File: config.mk
export PLATFORM = asap7
export DESIGN_NAME = present_round_ctrl
export DESIGN_NICKNAME = d
export VERILOG_FILES = /design/src/rtl/present_round_ctrl.sv
export SDC_FILE = /design/constraint.sdc
export NUM_CORES = 1
export LEC_CHECK = 0
export CAP_MARGIN = 20
export CORE_AREA = 1 1 5.7 5.9
export CORNER = TC
export CTS_BUF_LIST = BUFx8_ASAP7_75t_R
export DETAILED_ROUTE_END_ITERATION = 10
export DIE_AREA = 0 0 6.7 6.9
export DONT_BUFFER_PORTS = 1
export PLACE_DENSITY_LB_ADDON = 0.1
export SYNTH_ARGS = -nofsm -noshare
export SYNTH_HDL_FRONTEND = slang
export SYNTH_SLANG_ARGS = --single-unit
File: constraint.sdc
# times in ps, capacitances in fF
create_clock -name inClk -period 513 [get_ports inClk]
set_input_delay 25.65 -clock inClk [delete_from_list [all_inputs] [get_ports inClk]]
set_output_delay 25.65 -clock inClk [all_outputs]
set_load 5 [all_outputs]
File: src/rtl/present_round_ctrl.sv
// present_round_ctrl: round/key-schedule sequencer for a PRESENT datapath.
// Handles encrypt and decrypt, tracks whether the key register holds the first
// or the last round key, and inserts a key-roll phase (KEYPREP) when the key
// register is at the wrong end for the requested mode.
// Optional feature: define PRESENT_CTRL_ERR_EN to add the sticky outErr port.
module present_round_ctrl #(
    parameter int unsigned ROUNDS = 31,
    parameter int unsigned CNT_W  = 5
) (
    input  logic             inClk,
    input  logic             inRst,
    input  logic             inKeyExtWr,
    input  logic             inExtDataWr,
    input  logic             inDecrypt,
    output logic             outStateExtWr,
    output logic             outStateIntWr,
    output logic             outKeyExtWr,
    output logic             outKeyIntWr,
    output logic             outKeyInvWr,
    output logic             outDataIntWr,
    output logic [CNT_W-1:0] outRoundCounter,
    output logic             outMode,
    output logic             outBusy,
    output logic             outReady,
    output logic             outDone
`ifdef PRESENT_CTRL_ERR_EN
    ,
    output logic             outErr
`endif
);

    localparam logic [CNT_W-1:0] CNT_ONE = CNT_W'(1);
    localparam logic [CNT_W-1:0] CNT_MAX = CNT_W'(ROUNDS);

    typedef enum logic [1:0] {IDLE, KEYPREP, ROUND, FINAL} state_t;

    state_t           state, state_nxt;
    logic [CNT_W-1:0] cnt, cnt_nxt;
    logic             key_at_end, key_at_end_nxt;
    logic             mode, mode_nxt;
    logic             key_at_end_eff;

    // State, counter, key position and mode registers
    always_ff @(posedge inClk or posedge inRst) begin
        if (inRst) begin
            state      <= IDLE;
            cnt        <= '0;
            key_at_end <= 1'b0;
            mode       <= 1'b0;
        end else begin
            state      <= state_nxt;
            cnt        <= cnt_nxt;
            key_at_end <= key_at_end_nxt;
            mode       <= mode_nxt;
        end
    end

    // Next-state, counter sequencing and datapath strobe decode
    always_comb begin
        state_nxt      = state;
        cnt_nxt        = cnt;
        key_at_end_nxt = key_at_end;
        mode_nxt       = mode;
        key_at_end_eff = key_at_end;
        outStateExtWr  = 1'b0;
        outStateIntWr  = 1'b0;
        outKeyExtWr    = 1'b0;
        outKeyIntWr    = 1'b0;
        outKeyInvWr    = 1'b0;
        outDataIntWr   = 1'b0;
        outDone        = 1'b0;
        outBusy        = 1'b1;
        outReady       = 1'b0;
        case (state)
            IDLE: begin
                outBusy       = 1'b0;
                outReady      = 1'b1;
                // Host strobes pass straight through, but never while reset is held
                outKeyExtWr   = inKeyExtWr & ~inRst;
                outStateExtWr = inExtDataWr & ~inRst;
                if (inKeyExtWr) begin
                    key_at_end_nxt = 1'b0;
                    key_at_end_eff = 1'b0;
                end
                if (inExtDataWr) begin
                    mode_nxt = inDecrypt;
                    if (inDecrypt == key_at_end_eff) begin
                        state_nxt = ROUND;
                        cnt_nxt   = inDecrypt ? CNT_MAX : CNT_ONE;
                    end else begin
                        state_nxt = KEYPREP;
                        cnt_nxt   = inDecrypt ? CNT_ONE : CNT_MAX;
                    end
                end
            end
            KEYPREP: begin
                // Roll the key to the other end without touching the state
                outKeyIntWr = mode;
                outKeyInvWr = ~mode;
                if (cnt == (mode ? CNT_MAX : CNT_ONE)) begin
                    state_nxt      = ROUND;
                    key_at_end_nxt = ~key_at_end;
                    cnt_nxt        = mode ? CNT_MAX : CNT_ONE;
                end else begin
                    cnt_nxt = mode ? cnt + CNT_ONE : cnt - CNT_ONE;
                end
            end
            ROUND: begin
                outStateIntWr = 1'b1;
                outKeyIntWr   = ~mode;
                outKeyInvWr   = mode;
                if (cnt == (mode ? CNT_ONE : CNT_MAX)) begin
                    state_nxt      = FINAL;
                    key_at_end_nxt = ~mode;
                end else begin
                    cnt_nxt = mode ? cnt - CNT_ONE : cnt + CNT_ONE;
                end
            end
            FINAL: begin
                outDataIntWr = 1'b1;
                outDone      = 1'b1;
                state_nxt    = IDLE;
            end
            default: state_nxt = IDLE;
        endcase
    end

    assign outRoundCounter = cnt;
    assign outMode         = mode;

`ifdef PRESENT_CTRL_ERR_EN
    // Sticky flag for host writes attempted while an operation is running
    always_ff @(posedge inClk or posedge inRst) begin
        if (inRst) begin
            outErr <= 1'b0;
        end else if (state == IDLE) begin
            if (inKeyExtWr) outErr <= 1'b0;
        end else if (inKeyExtWr || inExtDataWr) begin
            outErr <= 1'b1;
        end
    end
`endif

endmodule

File: asap7_excerpts/config.mk
# Some lines of asap7/config.mk
# A value set with ?= is a default, which the design's own settings replace.
export DONT_USE_CELLS          = *x1p*_ASAP7* *xp*_ASAP7*
export DONT_USE_CELLS          += SDF* ICG*
export IO_PLACER_H             ?= M4
export IO_PLACER_V             ?= M5
export MIN_ROUTING_LAYER       ?= M2
export MIN_CLK_ROUTING_LAYER   ?= M4
export MAX_ROUTING_LAYER       ?= M7
File: asap7_excerpts/tech.lef
# Some lines of asap7/lef/asap7_tech_1x_201209.lef
LAYER M1
  TYPE ROUTING ;
  DIRECTION VERTICAL ;
  PITCH 0.036 ;
  WIDTH 0.018 ;
END M1
LAYER M2
  TYPE ROUTING ;
  DIRECTION HORIZONTAL ;
  WIDTH 0.018 ;
  PITCH 0.045 0.036 ;
END M2
LAYER M3
  TYPE ROUTING ;
  DIRECTION VERTICAL ;
  PITCH 0.036 ;
  WIDTH 0.018 ;
END M3
LAYER M4
  TYPE ROUTING ;
  DIRECTION HORIZONTAL ;
  PITCH 0.048 ;
  WIDTH 0.024 ;
END M4
LAYER M5
  TYPE ROUTING ;
  DIRECTION VERTICAL ;
  PITCH 0.048 ;
  WIDTH 0.024 ;
END M5
LAYER M6
  TYPE ROUTING ;
  DIRECTION HORIZONTAL ;
  PITCH 0.064 ;
  WIDTH 0.032 ;
END M6
LAYER M7
  TYPE ROUTING ;
  DIRECTION VERTICAL ;
  PITCH 0.064 ;
  WIDTH 0.032 ;
  TYPE ROUTING ;
  DIRECTION VERTICAL ;
END M7
# Some lines of asap7/lef/asap7sc7p5t_28_R_1x_220121a.lef
SITE asap7sc7p5t
  CLASS CORE ;
  SIZE 0.054 BY 0.270 ;
END asap7sc7p5t
File: asap7_excerpts/setRC.tcl
# Some lines of asap7/setRC.tcl
# Resistance in kohm and capacitance in fF, per um of wire. Final timing uses extracted values instead.
set_layer_rc -layer M2 -resistance 4.62311E-02 -capacitance 1.84542E-01
set_layer_rc -layer M3 -resistance 3.63251E-02 -capacitance 1.53955E-01
set_layer_rc -layer M4 -resistance 2.03083E-02 -capacitance 1.89434E-01
set_layer_rc -layer M5 -resistance 1.93005E-02 -capacitance 1.71593E-01
set_layer_rc -layer M6 -resistance 1.18619E-02 -capacitance 1.76146E-01
set_layer_rc -layer M7 -resistance 1.25311E-02 -capacitance 1.47030E-01
set_wire_rc -signal -resistance 3.23151E-02 -capacitance 1.73323E-01
set_wire_rc -clock -resistance 5.13971E-02 -capacitance 1.44549E-01
File: asap7_excerpts/cells.lib
/* An excerpt, not the whole library; the values are those that the flow read. Cells: for some kinds
   of gate, the type with the most instances after synthesis of the first run. Some cells of the
   worst setup path after synthesis of the first run are included. Delay tables are given for some
   arcs of that path. Units and nominal conditions, the same in each file, are given once. Other
   cells, attributes and tables are omitted. */
/* asap7/lib/NLDM/asap7sc7p5t_AO_RVT_TT_nldm_211120.lib.gz */
library (asap7sc7p5t_AO_RVT_TT_nldm_211120) {
  delay_model : table_lookup;
  capacitive_load_unit (1,ff);
  leakage_power_unit : "1pW";
  time_unit : "1ps";
  voltage_unit : "1V";
  nom_temperature : 25;
  nom_voltage : 0.7;
  operating_conditions (PVT_0P7V_25C) {
    process : 1;
    temperature : 25;
    voltage : 0.7;
  }
  cell (AO21x1_ASAP7_75t_R) {
    area : 0.08748;
    leakage_power () {
      value : 121.333;
    }
    pin (Y) {
      direction : output;
      function : "(A1 * A2) + (B)";
    }
    pin (A1) {
      direction : input;
      capacitance : 0.556025;
    }
    pin (A2) {
      direction : input;
      capacitance : 0.57002;
    }
    pin (B) {
      direction : input;
      capacitance : 0.570737;
    }
  }
}
/* asap7/lib/NLDM/asap7sc7p5t_SEQ_RVT_TT_nldm_220123.lib */
library (asap7sc7p5t_SEQ_RVT_TT_nldm_220123) {
  cell (DFFASRHQNx1_ASAP7_75t_R) {
    area : 0.37908;
    leakage_power () {
      value : 288.555;
    }
    pin (QN) {
      direction : output;
      function : "IQN";
    }
    pin (CLK) {
      direction : input;
      capacitance : 0.462899;
    }
    pin (D) {
      direction : input;
      capacitance : 0.561679;
    }
    pin (RESETN) {
      direction : input;
      capacitance : 0.73979;
    }
    pin (SETN) {
      direction : input;
      capacitance : 1.07945;
    }
    ff (IQN,IQNN) {
      clear : "!SETN";
      clocked_on : "CLK";
      next_state : "!D";
      preset : "!RESETN";
    }
  }
}
/* asap7/lib/NLDM/asap7sc7p5t_SIMPLE_RVT_TT_nldm_211120.lib.gz */
library (asap7sc7p5t_SIMPLE_RVT_TT_nldm_211120) {
  lu_table_template (delay_template_7x7_x1) {
    variable_1 : input_net_transition;
    variable_2 : total_output_net_capacitance;
  }
  cell (AND3x1_ASAP7_75t_R) {
    area : 0.08748;
    leakage_power () {
      value : 100.76;
    }
    pin (Y) {
      direction : output;
      function : "(A * B * C)";
    }
    pin (A) {
      direction : input;
      capacitance : 0.589755;
    }
    pin (B) {
      direction : input;
      capacitance : 0.553015;
    }
    pin (C) {
      direction : input;
      capacitance : 0.55229;
    }
  }
  cell (AND5x1_ASAP7_75t_R) {
    area : 0.11664;
    pin (Y) {
      direction : output;
      function : "(A * B * C * D * E)";
      timing () {
        related_pin : "B";
        timing_sense : positive_unate;
        timing_type : combinational;
        cell_rise (delay_template_7x7_x1) {
          index_1 ("5, 10, 20, 40, 80, 160, 320");
          index_2 ("5.76, 11.52, 23.04, 46.08, 92.16, 184.32, 368.64");
          values ( \
            "57.1974, 80.7269, 126.403, 217.256, 398.83, 761.85, 1487.7", \
            "58.3083, 81.8358, 127.496, 218.355, 399.941, 762.878, 1488.82", \
            "60.5569, 84.0896, 129.775, 220.617, 402.206, 765.144, 1491.08", \
            "64.9931, 88.5397, 134.219, 225.105, 406.665, 769.605, 1495.54", \
            "72.3526, 96.1181, 141.83, 232.715, 414.293, 777.231, 1503.17", \
            "82.2112, 106.209, 152.246, 243.202, 424.714, 787.69, 1513.63", \
            "96.3084, 120.395, 166.499, 257.949, 439.667, 802.695, 1528.51" \
          );
        }
      }
    }
    pin (A) {
      direction : input;
      capacitance : 0.515454;
    }
    pin (B) {
      direction : input;
      capacitance : 0.467662;
    }
    pin (C) {
      direction : input;
      capacitance : 0.466734;
    }
    pin (D) {
      direction : input;
      capacitance : 0.468173;
    }
    pin (E) {
      direction : input;
      capacitance : 0.505024;
    }
  }
  cell (NOR2x1_ASAP7_75t_R) {
    area : 0.08748;
    pin (Y) {
      direction : output;
      function : "(!A * !B)";
      timing () {
        related_pin : "B";
        timing_sense : negative_unate;
        timing_type : combinational;
        cell_fall (delay_template_7x7_x1) {
          index_1 ("5, 10, 20, 40, 80, 160, 320");
          index_2 ("0.72, 1.44, 2.88, 5.76, 11.52, 23.04, 46.08");
          values ( \
            "7.43746, 9.9339, 14.7059, 24.0768, 42.7838, 80.1094, 154.764", \
            "9.06089, 11.5417, 16.4448, 25.7787, 44.5342, 81.8424, 156.466", \
            "11.6821, 14.8341, 19.867, 29.299, 48.0189, 85.2409, 159.968", \
            "15.2783, 19.5744, 26.2043, 36.3938, 55.0684, 92.5107, 166.811", \
            "20.1884, 25.9605, 35.1044, 48.7026, 69.7167, 107.044, 181.205", \
            "26.9752, 34.8514, 47.2917, 66.0905, 94.0984, 135.964, 210.14", \
            "36.3657, 47.0843, 63.6853, 89.4632, 127.108, 184.665, 268.804" \
          );
        }
      }
    }
    pin (A) {
      direction : input;
      capacitance : 1.00136;
    }
    pin (B) {
      direction : input;
      capacitance : 1.01718;
    }
  }
}
The excerpt's cells in the synthesized netlist of the first run
- instances and area (library cell ; count ; total area (sq um)):
    AO21x1 ; 11 ; 0.962
    DFFASRHQNx1 ; 9 ; 3.412
    AND3x1 ; 8 ; 0.700
    NOR2x1 ; 5 ; 0.437
    AND5x1 ; 1 ; 0.117
    other types (28) ; 74 ; 7.742
    all cells ; 108 ; 13.370

Worst setup path after synthesis of the first run, arc by arc
No wires, ideal clock.
- path type: register to register
- launch clock arrival: 0.0 ps
- arc by arc (library cell ; pins ; edge in and out ; slew at the input (ps) ; fanout ; load (fF) ; arc delay (ps) ; output arrival (ps)):
    DFFASRHQNx1 ; CLK to QN ; rise to fall ; 0.0 ; 5 ; 5.00 ; 75.4 ; 75.4
    INVx2 ; A to Y ; fall to rise ; 51.6 ; 3 ; 6.06 ; 31.5 ; 106.8
    AND5x1 ; B to Y ; rise to rise ; 37.6 ; 2 ; 1.56 ; 47.3 ; 154.1
    NOR2x1 ; B to Y ; rise to fall ; 24.0 ; 3 ; 2.13 ; 18.3 ; 172.5
    AO221x1 ; B1 to Y ; fall to fall ; 20.7 ; 1 ; 1.20 ; 33.4 ; 205.9
    BUFx6f ; A to Y ; fall to fall ; 16.4 ; 6 ; 5.38 ; 21.9 ; 227.8
    OAI21x1 ; B to Y ; fall to rise ; 10.9 ; 1 ; 0.50 ; 7.3 ; 235.1
    OA22x2 ; B1 to Y ; rise to rise ; 17.4 ; 1 ; 0.56 ; 23.2 ; 258.3
- data arrival time: 258.3 ps
- data required time: 494.2 ps
- setup slack: 235.9 ps

==> flow_summary_export.csv, run 1 <==
group,metric,value,unit
worst_setup_path,required,538,ps
timing,max_freq,3.11,GHz
worst_setup_path,r2r-start,"state[1]",
floorplanning,die_y,6.90,um
yosys,synth_area,13.4,um^2
worst_setup_path,rr_worst_depth,6,
routing,drt-total-wl,258,um
pwr,clockPowerShare,0.373,
worst_setup_path,arrival,347,ps
placed_design,hpwl,199,um
run_status,status,"completed",
floorplanning,num_rows,17,
yosys,synth_compound_area_frac,0.280,
yosys,yosysWarnings,1,
yosys,synth.area.top_cells,"DFFASRHQNx1, AO21x1, XNOR2x2",
routing,drt_first_pass_iters,2,
yosys,ys.flop_type,"DFFASRHQNx1",
yosys,synth_area_per_cell,0.124,um^2
worst_setup_path,crit_type,"flip-flop to flip-flop",
cts,clock_sinks,9,
routing,drtIter0Drc,16,
routing,num_vias,1040,
finish,areaGrowthSynthToFinish,7.74,%
cts,clockBufferDepth,2,
global_route,grt.total_usage,0.0707,
global_route,grt_pass1_vias,939,
finish,final_nets,119,
pwr,combPwrFrac,0.352,
timing,worst_slew_pin_slew,94.1,ps
pwr,seq_power_share,0.275,
timing,slew_headroom,0.706,
cts,clk_pin_slew,12,ps
timing,hold_ws,2.50,ps
finish,drive_above_1_share,0.319,
floorplanning,die_area,46.2,um^2
placed_design,placed_cell_area,13.7,um^2
worst_setup_path,start_kind,"flip-flop",
yosys,synth.largest_area_cell,"DFFASRHQNx1",
placed_design,post-place-cells,142,
yosys,synthArstFlopShare,1.00,
global_route,grt_max_degree,12,
finish,design_area,14.4,um^2
pwr,power.density,5410,nW/um^2
timing,fin_skew,1.33,ps
routing,drc,0,
worst_setup_path,rrSetupSlack,191,ps
hold_path,hp-class,"input pin to async pin",
routing,routedWlPerCell,1.76,um
timing,drv_slew,0,
placed_design,io_buffers,0,
floorplanning,ioPinCount,20,
pwr,p_int,0.0502,mW
yosys,synthTopCellsByCount,"AO21x1, DFFASRHQNx1, AND3x1",
yosys,synth_top_area_frac,0.255,
yosys,synthCells,108,
yosys,synth.most_common_cell,"AO21x1",
yosys,synth_cell_types,33,
worst_setup_path,cp-startpoint,"state[1]",
cts,cts-hold-fix-buffers,1,
routing,vias_per_cell,7.07,
cts,cts_setup_buffers,0,
pwr,p_total,0.0779,mW
pwr,switching_share,0.356,
pwr,peakVddDrop,2130,uV
cts,cts_tree,"built",
timing,fin_tns_setup,0,ps
cts,htree_levels,1,
floorplanning,start_util,0.627,
pwr,power.leakage,10.1,nW
yosys,synth-simple-area-share,0.264,
worst_setup_path,cp_max_fo,11,
placed_design,pre_cts_ws,193,ps
timing,fin_crit_sh,0.627,
cts,numCtsBuffers,3,
cts,post_cts_resized,0,
timing,hold_viol_final,0,
floorplanning,die_width,6.70,um
worst_setup_path,endpoint,"outRoundCounter[1]",
routing,ant_nets,0,
yosys,synth_comb_area_leader,"compound AO/OA/AOI/OAI gates",
timing,setup_violations,0,
yosys,synthAdderAreaFrac,0,
finish,final_util,0.676,
finish,finalNonFillerCells,147,
timing,fin_crit,322,ps
timing,setup_ws,191,ps
yosys,synth_xor_area_frac,0.0720,
cts,worstSkewPairLatency,43,ps
cts,clockRootBuffer,"BUFx8",
timing,rsz0062_at_grt,"no",
global_route,grt_overflow,0,
floorplanning,core-area,21.3,um^2
finish,fillers,116,
pwr,switchingPower,0.0277,mW
worst_setup_path,r2r_end,"outRoundCounter[1]",
finish,num_antenna_cells,0,
job,cap_viol_max_count,0,
yosys,ys_ff_latch,9,
global_route,grt_pass1_wl,423,um
worst_setup_path,end_kind,"flip-flop",
placed_design,gp_congestion,0.510,
yosys,ys_seq_area_frac,0.255,
cell usage in the layout, fill, tap and decap left out, drive strengths merged, types with 2 or more instances in the layout:
cell        n
OAI21       5
AO221       2
OR4         3
XNOR2       6
AND2        7
TIEHI       9
AND3        9
BUF         4
NOR2        5
OR3         5
AOI22       2
INV        14
OA21        6
OA211       2
NAND2       4
DFFASRHQN   9
AO21       11
cells by family after synthesis:
logic type      count (synthesis)
compound gates                 33
xor+xnor                        6
buf+inv                        21
flops                           9
other cells                     1
simple gates                   38
sequential cells by signal (all words and copies together), names as in the netlist:
signal,count
state,2
key_at_end,1
outRoundCounter,5
outMode,1
routing by layer:
layer / part of all wire / routed length (um) / GRT usage / vias to the layer above
M5: 0.027 / 7 / 0.0207 / 0
M7: 0 / 0 / 0 / -
M3: 0.48 / 123 / 0.135 / 92
M1: - / - / - / 377
M6: 0 / 0 / 0 / 0
M4: 0.14 / 37 / 0.0378 / 12
M2: 0.34 / 89 / 0.154 / 559
power by group through the flow:
stage               combinational (mW)  sequential (mW)  clock, mW
global route                    0.0284           0.0216     0.0298
detailed placement              0.0270           0.0217          0
CTS                             0.0273           0.0214     0.0289
floorplan                       0.0291           0.0197          0
global placement                0.0270           0.0217          0
finish                          0.0274           0.0214     0.0291
how the worst min path moves through the flow:
stage | from | endpoint | cells past startpoint
2_1_floorplan | inRst | key_at_end | 1
3_3_place_gp | inRst | outMode | 1
3_5_place_dp | inRst | outRoundCounter[0] | 1
4_1_cts | inRst | outRoundCounter[0] | 2
5_1_grt | inExtDataWr | state[1] | 2
6_report | inRst | outMode | 2
critical path, stage by stage (launching register included):
cell and delay [ps]:
DFFASRHQNx1 90, INVx1 30, NAND2x1 30, INVx1 48
AO221x1 66, OAI21x1 14, OA22x2 24
layout make-up:
type                    instances  area (um^2)  area share
multi-input cells              77         8.24       0.572
inverters                      13        0.714      0.0496
clock buffers                   3        0.525      0.0364
repair buffers                  1       0.0729     0.00506
tie cells                       9        0.394      0.0273
well taps                      34        0.991      0.0688
flip-flops and latches          9         3.41       0.237
clock inverters                 1       0.0583     0.00405
Note: power is estimated with default switching activity, not from simulation.
==> run 2: changes to the inputs <==
clock period = 313 ps   (was 513 ps; I/O delays follow)
==> run 2 against run 1 <==
  * Power is 68% higher
  * Critical path type unchanged
  * Sequential power grew 55%
  * Clock power up 59%
  * Hold slack improved by 2.5 ps
  * Largest power group is now combinational cells
  * Via count down 1.3%
  * Critical path depth did not move
  * Die area unchanged
  * Clock skew down 0.31 ps
==> flow_summary_export.csv, run 2 (same netlist as run 1, synthesis figures left out) <==
group,metric,value,unit
cts,clk_pin_slew,11,ps
finish,final_nets,132,
timing,hold_ws,5.00,ps
timing,drv_slew,0,
placed_design,gp_congestion,0.526,
finish,fillers,127,
finish,num_antenna_cells,0,
global_route,grt_pass1_vias,1039,
routing,ant_nets,0,
floorplanning,die_y,6.90,um
worst_setup_path,arrival,320,ps
timing,rsz0062_at_grt,"no",
cts,clockBufferDepth,2,
placed_design,hpwl,208,um
cts,worstSkewPairLatency,42,ps
floorplanning,num_rows,17,
global_route,grt_overflow,0,
cts,clock_sinks,9,
worst_setup_path,crit_type,"flip-flop to flip-flop",
global_route,grt.total_usage,0.0760,
floorplanning,die_area,46.2,um^2
timing,fin_crit,295,ps
run_status,status,"completed",
pwr,power.leakage,11.8,nW
cts,numCtsBuffers,3,
cts,cts_tree,"built",
global_route,grt_max_degree,11,
routing,drtIter0Drc,28,
timing,worst_slew_pin_slew,74.4,ps
worst_setup_path,end_kind,"flip-flop",
routing,drt_first_pass_iters,4,
cts,post_cts_resized,0,
job,cap_viol_max_count,0,
pwr,peakVddDrop,2820,uV
finish,layout_common_cells,"AO21x1, BUFx3, DFFASRHQNx1, TIEHIx1",
worst_setup_path,start_kind,"flip-flop",
placed_design,io_buffers,0,
routing,vias_per_cell,6.41,
routing,drc,0,
finish,drive_above_1_share,0.381,
routing,routedWlPerCell,1.67,um
pwr,power.density,8430,nW/um^2
timing,fin_tns_setup,0,ps
timing,max_freq,3.40,GHz
routing,drt-total-wl,267,um
worst_setup_path,required,338,ps
cts,clockRootBuffer,"BUFx8",
floorplanning,die_width,6.70,um
floorplanning,start_util,0.627,
timing,slew_headroom,0.767,
timing,fin_crit_sh,0.941,
floorplanning,ioPinCount,20,
timing,setup_violations,0,
finish,areaGrowthSynthToFinish,15.9,%
worst_setup_path,cp_max_fo,6,
hold_path,hp-class,"input pin to flip-flop",
global_route,grt_pass1_wl,441,um
floorplanning,core-area,21.3,um^2
timing,fin_skew,1.02,ps
timing,hold_viol_final,0,
cts,htree_levels,1,
finish,largest_register_ff_count,5,
routing,num_vias,1026,
[run 2: metrics by stage]
step	worst slack, ps	util	instances	power (mW)	area, um^2
6_report	18.5	0.727	160	0.131	15.5
5_1_grt	12.8	0.727	160	0.135	15.5
4_1_cts	21.1	0.727	160	0.131	15.5
3_5_place_dp	22.4	0.690	153	0.0838	14.7
3_3_place_gp	26.3	0.690	153	0.0837	14.7
2_1_floorplan	35.9	-	116	0.0800	13.7
[run 2: layer usage]
layer	part of all wire	global-route usage	vias up	routed length (um)
M1	-	-	403	-
M2	0.34	0.143	552	92
M3	0.49	0.159	57	132
M4	0.12	0.0340	14	31
M5	0.037	0.0352	0	10
M6	0	0	0	0
M7	0	0	-	0
[run 2: path summary, 6_finish.rpt]
path / from / end / slack (ps) / depth (start not counted)
max in group asynchronous: inRst / outRoundCounter[3] / 294 / 3
min in group asynchronous: inRst / state[1] / 6 / 3
worst max register to register: outRoundCounter[4] / outRoundCounter[1] / 18 / 6
worst max-delay path: outRoundCounter[4] / outRoundCounter[1] / 18 / 6
worst min-delay path: inDecrypt / outMode / 5 / 2
worst min register to register: outRoundCounter[4] / outRoundCounter[4] / 75 / 1
[run 2: layout make-up]
| type | instances | area [um^2] | area share |
|---|---|---|---|
| inverter | 13 | 0.714 | 0.0461 |
| clock inverter | 1 | 0.0437 | 0.00282 |
| tap | 34 | 0.991 | 0.0640 |
| clock buffer | 3 | 0.525 | 0.0339 |
| sequential | 9 | 3.41 | 0.220 |
| tie | 9 | 0.394 | 0.0254 |
| timing repair buffer | 14 | 1.18 | 0.0762 |
| multi-input combinational | 77 | 8.24 | 0.532 |
[run 2: where the power goes]
group | switching (mW) | total (mW) | internal [mW]
Sequential | 0.00277 | 0.0331 | 0.0304
Combinational | 0.0289 | 0.0512 | 0.0222
Clock | 0.0134 | 0.0463 | 0.0329
[run 2: worst max-delay path, cell delays in order, from the launching register on]
cell,delay (ps)
DFFASRHQNx1,81
INVx2,34
AND5x1,49
NOR2x1,20
AO221x1,53
OAI21x1,14
OA22x2,24
[run 2: timing repair]
item | CTS | global route
setup buffers | 0 | 0
hold buffers | 3 | 0
hold endpoints to repair | 11 | 0
==> run 3: changes to the inputs <==
CORE_AREA = 1.2 1.2 6.2 6.4   (was 1 1 5.7 5.9)
DIE_AREA = 0 0 7.4 7.6   (was 0 0 6.7 6.9)
clock period = 240 ps   (was 313 ps; I/O delays follow)
==> run 3 against run 2 <==
  * The run now ends with negative setup slack unresolved
  * Count of clock-buffer cells in the layout unchanged
  * Clock power up 32%
  * Largest power group unchanged
  * Setup slack worse by 49 ps
  * Critical endpoint is now outRoundCounter[3]
  * Cell area up 23%
  * Combinational power up 77%
  * Sequential share of layout area down 4.1 points
  * Routed wire length up 36%
  * Flip-flop and latch count unchanged
  * Global-route usage up 0.53 points
  * First-iteration DRC count up 110%
  * Clock skew down 0.13 ps
  * Power up 49%
  * Highest routed layer unchanged
==> flow_summary_export.csv, run 3 (same netlist as run 1, synthesis figures left out) <==
group,metric,value,unit
floorplanning,die_y,7.60,um
finish,multi_input_area,8.79,um^2
worst_setup_path,critPathTopFamily,"flip-flops",
routing,routed-wl-m3,180,um
timing,hold_viol_final,0,
floorplanning,start_util,0.560,
floorplanning,num_rows,18,
worst_setup_path,crit_chain,"BUFx3 -> INVx2 -> OR4x1 -> OA211x2 -> OA21x2 -> OR4x1 -> OA21x2",
timing,rsz0062_at_grt,"yes",
timing,setup_violations,9,
routing,drtIter0Drc,60,
global_route,grt.total_usage,0.0813,
hold_path,hp-class,"input pin to flip-flop",
routing,highest_layer,"M5",
cts,cts_tree,"built",
finish,fillers,104,
job,cap_viol_max_count,0,
routing,drt_first_pass_iters,3,
timing,fin_tns_setup,-183,ps
pwr,peakVddDrop,4630,uV
routing,drc,0,
worst_setup_path,arrival,308,ps
cts,clockBufferDepth,2,
worst_setup_path,path_buf_inv,2,
pwr,power.density,10200,nW/um^2
floorplanning,ioPinCount,20,
timing,setup_ws,-30.7,ps
finish,drive_above_1_share,0.538,
timing,max_freq,3.69,GHz
worst_setup_path,end_kind,"flip-flop",
routing,ant_nets,0,
floorplanning,die_width,7.40,um
finish,areaGrowthSynthToFinish,42.7,%
placed_design,pre_cts_ws,-29.5,ps
floorplanning,die_area,56.2,um^2
placed_design,hpwl,249,um
timing,drv_slew,0,
placed_design,io_buffers,0,
finish,num_antenna_cells,0,
worst_setup_path,required,277,ps
run_status,violations,"negative setup slack",
routing,num_vias,1260,
finish,largest_register_ff_count,5,
global_route,grt_pass1_wl,566,um
timing,fin_crit,271,ps
finish,regArea,3.41,um^2
finish,final_util,0.799,
routing,routedWlPerCell,1.89,um
global_route,grt_overflow,0,
cts,clock_sinks,9,
finish,final_common_cell,"BUFx3",
worst_setup_path,cp_max_fo,6,
timing,worst_slew_pin_slew,63.0,ps
global_route,grt_pass1_vias,1160,
cts,clk_pin_slew,11,ps
finish,layout_common_cells,"BUFx3, AO21x1, DFFASRHQNx1, TIEHIx1, INVx1",
routing,vias_per_cell,6.56,
finish,final_nets,162,
worst_setup_path,crit_type,"flip-flop to flip-flop",
routing,drt-total-wl,363,um
routing,routed-wl-m4,42,um
worst_setup_path,rrSetupSlack,-31,ps
worst_setup_path,start_kind,"flip-flop",
worst_setup_path,max_stage_delay,80,ps
timing,fin_skew,0.889,ps
timing,slew_headroom,0.803,
pwr,power.leakage,16.9,nW
cts,worstSkewPairLatency,42,ps
cts,htree_levels,1,
global_route,grt_max_degree,10,
worst_setup_path,slowest_stage,"DFFASRHQNx1",
placed_design,gp_congestion,0.502,
cts,clockRootBuffer,"BUFx8",
run_status,status,"complete, but fails checks",
floorplanning,core-area,23.9,um^2
routing,wl_m2,119,um
timing,fin_crit_sh,1.13,
cts,numCtsBuffers,3,
-- run 3: cell count changes in the layout (fill, tap and decap cells not counted), sizes merged --
cell | before | now
BUF | 17 | 47
-- run 3: repair_timing --
item / 4_1_cts / 5_1_grt
endpoints found under the hold margin: 11 / 0
setup endpoints to repair: 10 / 14
pin swaps: 9 / 14
setup buffers: 6 / 3
gates resized for setup: 11 / 3
hold buffers: 3 / 0
-- run 3: worst paths after layout --
path / startpoint / end / cells after the start
max in group asynchronous: inRst / key_at_end / 3
min: inDecrypt / outMode / 2
max: outRoundCounter[2] / outRoundCounter[3] / 7
min in group asynchronous: inRst / outRoundCounter[0] / 3
max reg2reg: outRoundCounter[2] / outRoundCounter[3] / 7
min reg2reg: outRoundCounter[4] / outRoundCounter[4] / 2
-- run 3: power by group --
group	internal, mW	leakage (nW)	switching (mW)	total (mW)
clock	0.0430	0.742	0.0182	0.0611
combinational	0.0457	14.5	0.0448	0.0905
sequential	0.0396	1.67	0.00302	0.0426
-- run 3: per-stage QoR --
| stage | total power [mW] | hold slack (ps) | instance area (um^2) | cells |
|---|---|---|---|---|
| 2_1_floorplan | 0.105 | 12.2 | 13.9 | 116 |
| 3_3_place_gp | 0.120 | 18.7 | 16.8 | 176 |
| 6_report | 0.194 | 2.46 | 19.1 | 192 |
| 4_1_cts | 0.191 | 0.204 | 18.7 | 189 |
| 5_1_grt | 0.200 | 2.64 | 19.1 | 192 |
| 3_5_place_dp | 0.120 | 18.9 | 16.8 | 176 |
-- run 3: per-layer routing --
layer | track usage | vias to the layer above
M6 | 0 | 0
M5 | 0.0427 | 0
M7 | 0 | -
M2 | 0.185 | 657
M1 | - | 463
M3 | 0.155 | 118
M4 | 0.0148 | 22
-- run 3: cell type report --
class,count,area share
clock buffer,3,0.0275
inverter,13,0.0374
sequential,9,0.179
multi-input combinational,77,0.461
tie,9,0.0206
tap,36,0.0550
timing repair buffer,44,0.218
clock inverter,1,0.00229
-- run 3: worst reg2reg max path: cells and delay by family, from the launching register on --
| family | cells | stage delay [ps] |
|---|---|---|
| and+or+nand+nor | 2 | 72 |
| AOI/OAI and AO/OA | 3 | 74 |
| DFF | 1 | 80 |
| buffers and inverters | 2 | 40 |
